File: src/rtl/usb3_pkt_pkg.sv
// Shared framing definitions for the FX3 slave-FIFO packet path (both directions).
// Header word is {SOF, type, EOF}; state encoding is shared with the write-side decoder.
package usb3_pkt_pkg;

  localparam logic [7:0] HDR_SOF = 8'hFF;
  localparam logic [7:0] HDR_EOF = 8'hAA;

  localparam logic [15:0] T_CA  = 16'h0000;
  localparam logic [15:0] T_2   = 16'h000A;
  localparam logic [15:0] T_5   = 16'h00AA;
  localparam logic [15:0] T_3   = 16'h0AAA;
  localparam logic [15:0] T_4   = 16'hAAAA;
  localparam logic [15:0] T_RST = 16'h0A0A;

  typedef enum logic [2:0] {
    ST_IDLE,
    ST_WAIT_SPACE,
    ST_HEADER,
    ST_PAYLOAD,
    ST_PKTEND,
    ST_GAP
  } state_e;

  function automatic logic [31:0] mk_hdr(input logic [15:0] t);
    return {HDR_SOF, t, HDR_EOF};
  endfunction

endpackage

File: src/rtl/usb3_pkt_tx.sv
// FPGA->host packet transmitter: header + payload words onto the FX3 slave FIFO,
// short packets closed with PKTEND, fixed idle gap after every packet.
module usb3_pkt_tx
  import usb3_pkt_pkg::*;
#(
  parameter int PAYLOAD_WORDS = 256,
  parameter int GAP_CYCLES    = 4
) (
  input  logic        wrclock,
  input  logic        rst,
  input  logic        pkt_req,
  input  logic [15:0] pkt_type,
  input  logic [31:0] data_in,
  input  logic        data_valid,
  input  logic        data_last,
  output logic        data_ready,
  input  logic        USB3_FLAGA,
  input  logic        USB3_FLAGB,
  output logic [31:0] USB3_DQ,
  output logic        USB3_SLWR_N,
  output logic        USB3_PKTEND_N,
  output logic        busy,
  output logic        pkt_done
);

  localparam int WCW = $clog2(PAYLOAD_WORDS + 1);
  localparam int GCW = $clog2(GAP_CYCLES + 1);

  state_e         r_state;
  logic [15:0]    r_type;
  logic [WCW-1:0] r_wcnt;
  logic [GCW-1:0] r_gcnt;
  logic [31:0]    r_dq;
  logic           r_slwr_n;
  logic           r_pktend_n;
  logic           r_data_ready;
  logic           r_busy;
  logic           r_pkt_done;

  logic           w_accept;
  logic [WCW-1:0] w_wcnt_inc;
  logic           w_full;

  assign w_accept   = data_valid & r_data_ready;
  assign w_wcnt_inc = r_wcnt + WCW'(1);
  assign w_full     = (w_wcnt_inc == WCW'(PAYLOAD_WORDS));

  // The state names the word currently on the bus: HEADER while the header is driven,
  // PKTEND while the final write is driven (PKTEND_N then follows one cycle later).
  always_ff @(posedge wrclock) begin
    if (rst) begin
      r_state      <= ST_IDLE;
      r_type       <= '0;
      r_wcnt       <= '0;
      r_gcnt       <= '0;
      r_dq         <= '0;
      r_slwr_n     <= 1'b1;
      r_pktend_n   <= 1'b1;
      r_data_ready <= 1'b0;
      r_busy       <= 1'b0;
      r_pkt_done   <= 1'b0;
    end else begin
      r_pkt_done <= 1'b0;
      r_pktend_n <= 1'b1;
      case (r_state)
        ST_IDLE: begin
          if (pkt_req) begin
            r_type  <= pkt_type;
            r_busy  <= 1'b1;
            r_state <= ST_WAIT_SPACE;
          end
        end
        ST_WAIT_SPACE: begin
          if (USB3_FLAGA && USB3_FLAGB) begin
            r_dq     <= mk_hdr(r_type);
            r_slwr_n <= 1'b0;
            r_wcnt   <= '0;
            if (r_type == T_RST) begin
              r_state <= ST_PKTEND;
            end else begin
              r_data_ready <= 1'b1;
              r_state      <= ST_HEADER;
            end
          end
        end
        ST_HEADER, ST_PAYLOAD: begin
          r_state <= ST_PAYLOAD;
          if (w_accept) begin
            r_dq     <= data_in;
            r_slwr_n <= 1'b0;
            r_wcnt   <= w_wcnt_inc;
            // A full count wins over data_last: the packet is full, no PKTEND.
            if (w_full) begin
              r_data_ready <= 1'b0;
              r_pkt_done   <= 1'b1;
              r_gcnt       <= '0;
              r_state      <= ST_GAP;
            end else if (data_last) begin
              r_data_ready <= 1'b0;
              r_state      <= ST_PKTEND;
            end else begin
              r_data_ready <= USB3_FLAGB;
            end
          end else begin
            r_slwr_n     <= 1'b1;
            r_data_ready <= USB3_FLAGB;
          end
        end
        ST_PKTEND: begin
          r_slwr_n   <= 1'b1;
          r_pktend_n <= 1'b0;
          r_pkt_done <= 1'b1;
          r_gcnt     <= '0;
          r_state    <= ST_GAP;
        end
        ST_GAP: begin
          r_slwr_n <= 1'b1;
          if (r_gcnt == GCW'(GAP_CYCLES - 1)) begin
            r_busy  <= 1'b0;
            r_state <= ST_IDLE;
          end else begin
            r_gcnt <= r_gcnt + GCW'(1);
          end
        end
        default: r_state <= ST_IDLE;
      endcase
    end
  end

  assign USB3_DQ       = r_dq;
  assign USB3_SLWR_N   = r_slwr_n;
  assign USB3_PKTEND_N = r_pktend_n;
  assign data_ready    = r_data_ready;
  assign busy          = r_busy;
  assign pkt_done      = r_pkt_done;

endmodule

File: config.mk
export PLATFORM = ihp-sg13g2
export DESIGN_NAME = usb3_pkt_tx
export DESIGN_NICKNAME = d
export VERILOG_FILES = /design/src/rtl/usb3_pkt_pkg.sv /design/src/rtl/usb3_pkt_tx.sv
export SDC_FILE = /design/constraint.sdc
export NUM_CORES = 1
export LEC_CHECK = 0
export ABC_AREA = 0
export BUFFER_PORTS_ARGS = -buffer_cell sg13g2_buf_2
export CAP_MARGIN = 10
export CORE_MARGIN = 20
export CORE_UTILIZATION = 36
export CTS_CLUSTER_SIZE = 5
export DETAILED_ROUTE_END_ITERATION = 12
export PLACE_DENSITY = 0.66
export SYNTH_ARGS = -nofsm -noshare
export SYNTH_HDL_FRONTEND = slang
export SYNTH_SLANG_ARGS = --single-unit
File: constraint.sdc
create_clock -name wrclock -period 3.1 [get_ports wrclock]
set_clock_uncertainty 0.05 [all_clocks]
set_input_delay 0.155 -clock wrclock [delete_from_list [all_inputs] [get_ports wrclock]]
set_output_delay 0.155 -clock wrclock [all_outputs]
set_load 0.02 [all_outputs]
==> impl_metrics.ini, run 1 <==
[floorplanning]
start_util = 0.378
dieArea_um2 = 29100
row_count = 33
die_width_um = 170
io_pins = 92
die_y_um = 170
core-area_um2 = 16200
tap_cells = 0

[worst_setup_path]
endpoint = USB3_DQ[20]$_SDFFE_PP0P_
critPathKind = reg -> reg
cp.depth = 7
cpMostUsedCell = buf_1
rrSetupSlack_ns = 1.53
crit_path_end_kind = register
start_kind = register
slowest_stage = dfrbpq_1
crit_chain = nor2b_2 > buf_1 > buf_1 > buf_1 > mux2_1 > nor2_1 > nor3_2
worst-path-buf-inv = 3
startpoint = r_state[1]$_SDFFE_PP0P_
crit_family = buffers and inverters
ff2ff_path_depth = 7
rr_startpoint = r_state[1]$_SDFFE_PP0P_
crit_path_max_fanout = 8
crit_required_ns = 3.26
crit_arrival_ns = 1.73
timing.rr.end = USB3_DQ[20]$_SDFFE_PP0P_
cpPeakStageDelay_ns = 0.26

[outcome]
failed_checks = fanout limit
status = finished, violations left

[sta]
drv_fanout = 1
slew_violations = 0
hold_viol_final = 0
setup_ws_ns = 1.53
min_period_over_period = 0.507
rsz0062_at_grt = no
tightest_slew_ns = 0.332
relSlewSlack = 0.867
final.setup.tns_ns = 0
layout_min_cycle_time_ns = 1.57
fmax_mhz = 636
final-setup-viol-count = 0

[global_routing]
antenna_found_initial = 0
track_usage = 0.0641
grt_pass1_wl_um = 20800
grt_overflow_total = 0
grt_pass1_vias = 3257
grt_start_max_net_pins = 17

[logic_synthesis]
syn-cell-area_um2 = 6130
synthTopCellsByArea = dfrbpq_1, nor2_1, a21oi_1, nand2_1, mux2_1
synth.avg_cell_area_um2 = 16.7
synth_cell_types = 32
ys_ff_latch = 68
synth_cells = 368
synth_xor_area_frac = 0.0142
yosys.area_share.simple = 0.219
yosys_warnings = 1
ys_seq_area_frac = 0.544
synth_ff_type = dfrbpq_1
synthMuxAreaShare = 0.0444
synth_most_common_cell = dfrbpq_1
synth_comb_area_leader = simple AND/OR/NAND/NOR gates
synth_top_cell_by_area = dfrbpq_1
netlist.area_leader.share = 0.544
netlist_top_cells_count = dfrbpq_1, nor2_1, a21oi_1, nand2_1, o21ai_1
synth-compound-area-share = 0.124

[final_layout]
stdcell_count = 594
area_growth_pct = 37.5
drive_above_1_share = 0.207
n_antenna_cell = 0
final_nets = 639

[place]
io_buffers = 91
hpwl_um = 10500
dp_cells = 531
gp_congestion = 0.489
post-place-ws_ns = 1.53

[clock_network]
cts_setup_buffers = 0
insertion_delay_ns = 0.33
root_buffer = buf_4
numCtsBuffers = 17
clk_pin_slew_ns = 0.03
cts_max_level = 4
cts.sinks = 68
cts_buffer_depth = 2
cts_tree = built

[detailed_routing]
drt-metal2-wl_um = 7360
post_drt_wl_per_cell_um = 22.5
top_layer = Metal4
dr_wl_metal4_um = 218
dr.pass1.iters = 4
drtAntennaViolNets = 0
drt_wl_total_um = 13400
avgViaCountPerCell = 5.08
drc = 0
metal3_length_um = 5790
drtIter0Drc = 111
vias = 3019

[power_and_ir_drop]
leakagePower_nw = 532
peakVddDrop_uv = 3540
p_per_area_nw_per_um2 = 286
p_total_mw = 2.41

[job]
drv_cap = 0

[hold_path]
hp-class = in -> reg
==> worst min path at each step <==
stage | startpoint | to | cells after the start
floorplan | pkt_type[0] | r_type[0]$_SDFFE_PP0P_ | 2
global placement | USB3_DQ[25]$_SDFFE_PP0P_ | USB3_DQ[25]$_SDFFE_PP0P_ | 2
detailed placement | USB3_DQ[27]$_SDFFE_PP0P_ | USB3_DQ[27]$_SDFFE_PP0P_ | 2
CTS | pkt_req | busy$_SDFFE_PP0P_ | 3
global route | pkt_req | busy$_SDFFE_PP0P_ | 3
finish | pkt_req | busy$_SDFFE_PP0P_ | 3
==> timing repair <==
action,4_1_cts,5_1_grt
hold buffers,34,0
endpoints found under the hold margin,34,0
resized for setup,0,0
==> where the power goes <==
part           internal, mW  switching [mW]  total, mW
Combinational         0.174           0.227      0.401
Clock                 0.400           0.255      0.656
Sequential             1.32          0.0393       1.36
Total                  1.89           0.521       2.41
==> per-stage QoR <==
step                 util  hold WS [ns]  cell area (um2)
floorplan               -         0.211             6620
global placement    0.457         0.225             7420
detailed placement  0.457         0.229             7420
CTS                 0.520        0.0156             8430
global route        0.520        0.0145             8430
finish              0.520        0.0228             8430
==> cells in the final DEF (no fill, tap or decap) <==
cell type,count
inv_1,36
nand2_2,2
and4_1,1
dfrbpq_1,68
nor3_1,13
nand3_1,9
a21oi_1,40
tiehi,68
nor2_1,56
xor2_1,5
buf_2,91
a22oi_1,6
a21oi_2,1
or4_1,2
buf_8,16
nor3_2,10
and2_1,5
nor2b_2,1
nor2b_1,5
dlygate4sd3_1,34
nand2_1,40
nor2_2,1
mux2_1,15
a21o_1,1
xnor2_1,1
nor4_1,1
buf_1,24
buf_4,1
or2_1,1
a221oi_1,3
nand2b_1,3
o21ai_1,29
nand4_1,5
==> cell type report <==
class	instances	area [um2]
multi-input combinational	256	2460
clock inverter	12	65.3
tie	68	494
clock buffer	17	392
timing repair buffer	149	1550
fill	937	7800
inverter	24	131
sequential	68	3330
==> registers in the layout (all words and copies together) (netlist names) <==
signal         flops
r_type            16
data_ready         1
USB3_SLWR_N        1
r_state            3
pkt_done           1
USB3_PKTEND_N      1
r_wcnt             9
USB3_DQ           32
busy               1
r_gcnt             3
==> logic make-up (layout without fill, tap and decap cells) <==
group | count (synthesis) | after routing
buf+inv | 43 | 202
mux | 15 | 15
other cells | 1 | 68
simple gates | 155 | 155
flops | 68 | 68
compound gates | 80 | 80
xor+xnor | 6 | 6
==> layer usage <==
metal	track usage	vias up
Metal4	0	0
Metal3	0.0988	36
Metal1	-	1676
Metal2	0.166	1307
Metal5	0	-
==> tightest hold or removal path, cell delays in order <==
cell and delay [ns]:
buf_2 0.07, nand2_2 0.06, a221oi_1 0.07
Note: power is estimated with default switching activity, not from simulation.
==> inputs of run 2 (changes only) <==
--- a/config.mk
+++ b/config.mk
@@ -5,14 +5,14 @@
 export SDC_FILE = /design/constraint.sdc
 export NUM_CORES = 1
 export LEC_CHECK = 0
-export ABC_AREA = 0
+export ABC_AREA = 1
 export BUFFER_PORTS_ARGS = -buffer_cell sg13g2_buf_2
 export CAP_MARGIN = 10
 export CORE_MARGIN = 20
 export CORE_UTILIZATION = 36
 export CTS_CLUSTER_SIZE = 5
 export DETAILED_ROUTE_END_ITERATION = 12
-export PLACE_DENSITY = 0.66
+export PLACE_DENSITY = 0.69
 export SYNTH_ARGS = -nofsm -noshare
 export SYNTH_HDL_FRONTEND = slang
 export SYNTH_SLANG_ARGS = --single-unit
==> constraint.sdc (replaced) <==
create_clock -name wrclock -period 1.32 [get_ports wrclock]
set_clock_uncertainty 0.05 [all_clocks]
set_input_delay 0.066 -clock wrclock [delete_from_list [all_inputs] [get_ports wrclock]]
set_output_delay 0.066 -clock wrclock [all_outputs]
set_load 0.02 [all_outputs]
==> run 2 against run 1 <==
Effect of this change: the flow still finishes with violations (fanout limit); die area down 3.8%; global-route usage is 0.17 points higher; non-clock buffer count grew 40; clock power grew 130%; final area rose by 2.3%; worst hold slack improved by 0.12 ns; sequential power grew to 2.7 times the previous value; combinational power rose to 4.9 times the previous value; core utilization grew 4.3 points; cell count rose by 4.4%; largest cell class unchanged; highest routed layer unchanged.
==> impl_metrics.ini, run 2 <==
[sta]
hold_viol_final = 0
rsz0062_at_grt = no
drv_fanout = 1
final-setup-viol-count = 0
relSlewSlack = 0.920
fmax_mhz = 810
layout_min_cycle_time_ns = 1.23
slew_violations = 0
min_period_over_period = 0.935
final.setup.tns_ns = 0
tightest_slew_ns = 0.201

[logic_synthesis]
syn-cell-area_um2 = 5830
synth_cell_types = 27
yosys_warnings = 1
ys_seq_area_frac = 0.572
synth.avg_cell_area_um2 = 16.5
ys_ff_latch = 68
synth_xor_area_frac = 0
netlist_top_cells_count = dfrbpq_1, a21oi_1, inv_1, o21ai_1, nand2_1
synth_comb_area_leader = compound AO/OA/AOI/OAI gates
synth_ff_type = dfrbpq_1
synthMuxAreaShare = 0
synthTopCellsByArea = dfrbpq_1, a21oi_1, o21ai_1, a22oi_1, inv_1
yosys.area_share.simple = 0.161
synth_most_common_cell = dfrbpq_1
netlist.area_leader.share = 0.572
synth_top_cell_by_area = dfrbpq_1
synth_cells = 354
synth-compound-area-share = 0.186

[clock_network]
cts_tree = built
clk_pin_slew_ns = 0.03
cts.sinks = 68
cts_max_level = 4
insertion_delay_ns = 0.33
root_buffer = buf_4
numCtsBuffers = 17
cts_buffer_depth = 2

[final_layout]
final_nets = 665
final_util = 0.563
final_common_cell = buf_2
layout_common_cells = buf_2, tiehi, dfrbpq_1, inv_1, a21oi_1
largest_reg_flops = 32
n_antenna_cell = 0
area_growth_pct = 47.9
drive_above_1_share = 0.248

[power_and_ir_drop]
pwr-share-comb = 0.273
seqPwrFrac = 0.514
swShare = 0.270
leakagePower_nw = 478
p_total_mw = 7.14
p_int_mw = 5.21
p_per_area_nw_per_um2 = 828
p_clk_frac = 0.213
peakVddDrop_uv = 11300
p_sw_mw = 1.93

[global_routing]
antenna_found_initial = 0
grt_start_max_net_pins = 17
grt_pass1_wl_um = 20900
grt_overflow_total = 0
track_usage = 0.0658
grt_pass1_vias = 3204

[worst_setup_path]
endpoint = r_gcnt[1]$_SDFFE_PP0P_
rrSetupSlack_ns = 0.09
crit_required_ns = 1.48
crit_path_end_kind = register
crit_chain = nand2_2 > nor2_2 > nand3_1 > nor3_2 > nand3_1 > nand2_2 > nand2_2 > nand2_1 > nor2b_2
ff2ff_path_depth = 9
rr_startpoint = r_wcnt[2]$_SDFFE_PP0P_
crit_arrival_ns = 1.40
cpPeakStageDelay_ns = 0.21
startpoint = r_wcnt[2]$_SDFFE_PP0P_
cpMostUsedCell = nand2_2
crit_path_max_fanout = 4
start_kind = register
slowest_stage = dfrbpq_2
timing.rr.end = r_gcnt[1]$_SDFFE_PP0P_
critPathKind = reg -> reg

[detailed_routing]
dr.pass1.iters = 4
post_drt_wl_per_cell_um = 21.7
drtIter0Drc = 115
vias = 3158
drtAntennaViolNets = 0
avgViaCountPerCell = 5.09
drc = 0
drt_wl_total_um = 13400

[floorplanning]
tap_cells = 0
dieArea_um2 = 28000
io_pins = 92
start_util = 0.380
core-area_um2 = 15300
die_width_um = 167
row_count = 32
die_y_um = 167

[place]
gp_congestion = 0.572
io_buffers = 91
hpwl_um = 10100

[job]
drv_cap = 0

[hold_path]
hp-class = in -> reg

[outcome]
failed_checks = fanout limit
status = finished, violations left
run 2: changes by cell type after synthesis, moves of 13 or more:
| cell | previous run | this run |
|---|---|---|
| inv_1 | 24 | 43 |
| nand2_2 | 2 | 16 |
| a22oi_1 | 6 | 22 |
| a21oi_1 | 40 | 53 |
| nor2_1 | 56 | 21 |
| mux2_1 | 15 | 0 |
run 2: worst min-delay path by stage:
stage                           start                       end  depth (start not counted)
final                      data_valid  USB3_SLWR_N$_SDFFE_PP1P_                          6
after global placement     data_in[3]   USB3_DQ[3]$_SDFFE_PP0P_                          3
after global routing       USB3_FLAGA   r_state[2]$_SDFFE_PP0P_                          6
after floorplan            data_in[1]   USB3_DQ[1]$_SDFFE_PP0P_                          2
after CTS                  USB3_FLAGA   r_state[2]$_SDFFE_PP0P_                          5
after detailed placement  data_in[26]  USB3_DQ[26]$_SDFFE_PP0P_                          3
run 2: area by class of cell:
| type | instances | area (um2) |
|---|---|---|
| clock inverter | 12 | 65.3 |
| inverter | 47 | 263 |
| clock buffer | 17 | 392 |
| tie | 68 | 494 |
| fill | 833 | 6710 |
| multi-input combinational | 219 | 2020 |
| timing repair buffer | 189 | 2040 |
| sequential | 68 | 3340 |
run 2: what timing repair did:
item                                    4_1_cts  5_1_grt
hold buffers                                 52        0
resized for setup                             0       11
setup buffers                                 0       12
endpoints found under the setup margin        0       40
endpoints found under the hold margin        53        0
run 2: power by group through the flow:
stage,clock network (mW),logic (mW),registers (mW)
after floorplan,0,1.09,3.79
after global placement,0,1.73,3.68
after detailed placement,0,1.77,3.70
after CTS,1.56,1.87,3.67
after global routing,1.64,2.17,3.71
final,1.52,1.95,3.67
run 2: per-layer routing:
| metal | GRT usage | routed length (um) | vias to the layer above |
|---|---|---|---|
| Metal4 | 0 | 441 | 0 |
| Metal2 | 0.176 | 7480 | 1395 |
| Metal5 | 0 | 0 | - |
| Metal3 | 0.0961 | 5510 | 64 |
| Metal1 | - | - | 1699 |
run 2: cells by family after synthesis:
kind of cell | after synthesis
compound gates | 114
other cells | 1
flops | 68
simple gates | 105
buf+inv | 66
run 2: metrics by stage:
step           hold slack [ns]  worst slack, ns  cell area (um2)  instances
5_1_grt                  0.150          0.00734             8620        620
4_1_cts                 0.0707          0.00468             8510        608
6_report                 0.140           0.0857             8620        620
3_3_place_gp             0.180           0.0697             7200        527
2_1_floorplan            0.116            0.180             6310        421
3_5_place_dp             0.182           0.0268             7200        527
run 2: critical path, delay by kind of cell (launching register included):
family / cells / cell delay (ns)
and+or+nand+nor: 9 / 0.86
DFF: 1 / 0.21
==> inputs of run 3 (changes only) <==
--- a/config.mk
+++ b/config.mk
@@ -12,7 +12,7 @@
 export CORE_UTILIZATION = 36
 export CTS_CLUSTER_SIZE = 5
 export DETAILED_ROUTE_END_ITERATION = 12
-export PLACE_DENSITY = 0.69
+export PLACE_DENSITY = 0.58
 export SYNTH_ARGS = -nofsm -noshare
 export SYNTH_HDL_FRONTEND = slang
 export SYNTH_SLANG_ARGS = --single-unit
==> run 3 against run 2 <==
Effect of this change: the flow still finishes with violations (fanout limit); critical endpoint is now USB3_DQ[20]$_SDFFE_PP0P_; fmax about the same; largest power group unchanged; worst hold slack got worse by 0.068 ns; largest cell class unchanged; clock power about the same.
==> impl_metrics.ini, run 3 (synthesis gave the netlist of run 2 again) <==
[global_routing]
grt_pass1_vias = 3296
track_usage = 0.0673
grt_pass1_wl_um = 21400
grt_overflow_total = 0
antenna_found_initial = 0
grt_start_max_net_pins = 17

[worst_setup_path]
timing.rr.end = USB3_DQ[20]$_SDFFE_PP0P_
rr_startpoint = r_state[0]$_SDFFE_PP0P_
start_kind = register
ff2ff_path_depth = 9
crit_path_max_fanout = 8
rrSetupSlack_ns = 0.08
endpoint = USB3_DQ[20]$_SDFFE_PP0P_
crit_arrival_ns = 1.39
startpoint = r_state[0]$_SDFFE_PP0P_
critPathKind = reg -> reg
crit_path_end_kind = register
crit_required_ns = 1.47

[sta]
layout_min_cycle_time_ns = 1.24
final-setup-viol-count = 0
relSlewSlack = 0.878
slew_violations = 0
whs_ns = 0.0723
final.setup.tns_ns = 0
min_period_over_period = 0.936
tightest_slew_ns = 0.305
drv_fanout = 1
fmax_mhz = 809
rsz0062_at_grt = yes
hold_viol_final = 0

[hold_path]
hp-class = in -> reg

[floorplanning]
dieArea_um2 = 28000
die_y_um = 167
core-area_um2 = 15300
start_util = 0.380
row_count = 32
die_width_um = 167
io_pins = 92
tap_cells = 0

[outcome]
status = finished, violations left
failed_checks = fanout limit

[clock_network]
cts_max_level = 4
cts_tree = built
clk_pin_slew_ns = 0.03
cts_buffer_depth = 2
insertion_delay_ns = 0.33
root_buffer = buf_4
numCtsBuffers = 17
cts.sinks = 68

[detailed_routing]
post_drt_wl_per_cell_um = 22.1
drtAntennaViolNets = 0
avgViaCountPerCell = 5.11
dr.pass1.iters = 4
drtIter0Drc = 198
vias = 3155
drt_wl_total_um = 13700
drc = 0

[power_and_ir_drop]
p_per_area_nw_per_um2 = 830
leakagePower_nw = 475
peakVddDrop_uv = 23300
p_total_mw = 7.19

[final_layout]
n_antenna_cell = 0
area_growth_pct = 48.6
largest_reg_flops = 32
final_nets = 663
final_common_cell = buf_2
drive_above_1_share = 0.256
layout_common_cells = buf_2, tiehi, dfrbpq_1, inv_1, a21oi_1

[place]
io_buffers = 91
gp_congestion = 0.552
hpwl_um = 10100

[job]
drv_cap = 0
run 3: changes by cell type in the layout (fill, tap and decap cells not counted):
cell,before,now
buf_2,102,95
buf_4,1,4
and2_2,0,1
buf_8,17,19
dfrbpq_2,4,8
nand2_2,16,17
dfrbpq_1,64,60
nand2_1,29,28
and2_1,3,2
run 3: timing repair:
action	CTS	global route
pin swaps	0	6
endpoints found under the setup margin	1	34
hold buffers	52	0
gates resized for setup	2	16
hold endpoints to repair	54	0
setup buffers	0	12
run 3: area by class of cell:
class / count / area, um2
inverter: 47 / 263
fill: 851 / 6670
tie: 68 / 494
clock inverter: 12 / 65.3
multi-input combinational: 219 / 2030
timing repair buffer: 187 / 2070
clock buffer: 17 / 392
sequential: 68 / 3350
run 3: through the flow:
| step | instance area [um2] | utilization | setup slack (ns) | instances |
|---|---|---|---|---|
| floorplan | 6310 | - | 0.180 | 421 |
| global placement | 7200 | 0.470 | 0.106 | 525 |
| detailed placement | 7200 | 0.470 | 0.0111 | 525 |
| CTS | 8520 | 0.556 | 0.00861 | 606 |
| global route | 8660 | 0.565 | -0.00876 | 618 |
| finish | 8660 | 0.565 | 0.0845 | 618 |
run 3: worst max-delay path, stage by stage (launching register included):
cell,delay [ns]
dfrbpq_2,0.21
nor2_2,0.06
nor2_2,0.07
and2_2,0.12
nand2_2,0.12
nor2_2,0.13
buf_8,0.11
buf_4,0.11
nand2_1,0.05
a21oi_1,0.07
run 3: worst min path at each step:
stage / start / to / slack, ns / cells after the start
after floorplan: data_in[1] / USB3_DQ[1]$_SDFFE_PP0P_ / 0.12 / 2
after global placement: data_in[7] / USB3_DQ[7]$_SDFFE_PP0P_ / 0.18 / 3
after detailed placement: data_in[29] / USB3_DQ[29]$_SDFFE_PP0P_ / 0.18 / 3
after CTS: data_valid / pkt_done$_SDFF_PP0_ / 0.03 / 5
after global routing: USB3_FLAGA / r_state[2]$_SDFFE_PP0P_ / 0.07 / 5
final: USB3_FLAGA / r_state[2]$_SDFFE_PP0P_ / 0.07 / 5
run 3: report_power, final:
group,switching [mW],total (mW),internal [mW]
registers,0.190,3.67,3.48
logic,1.17,1.97,0.802
clock network,0.609,1.55,0.940
run 3: layer usage:
layer   part of all wire  routed length, um  track usage  vias to the layer above
Metal5           0.00066                  9            0                        -
Metal4             0.018                252            0                        2
Metal3              0.45               6170        0.109                       40
Metal2              0.53               7220        0.167                     1423
Metal1                 -                  -            -                     1690
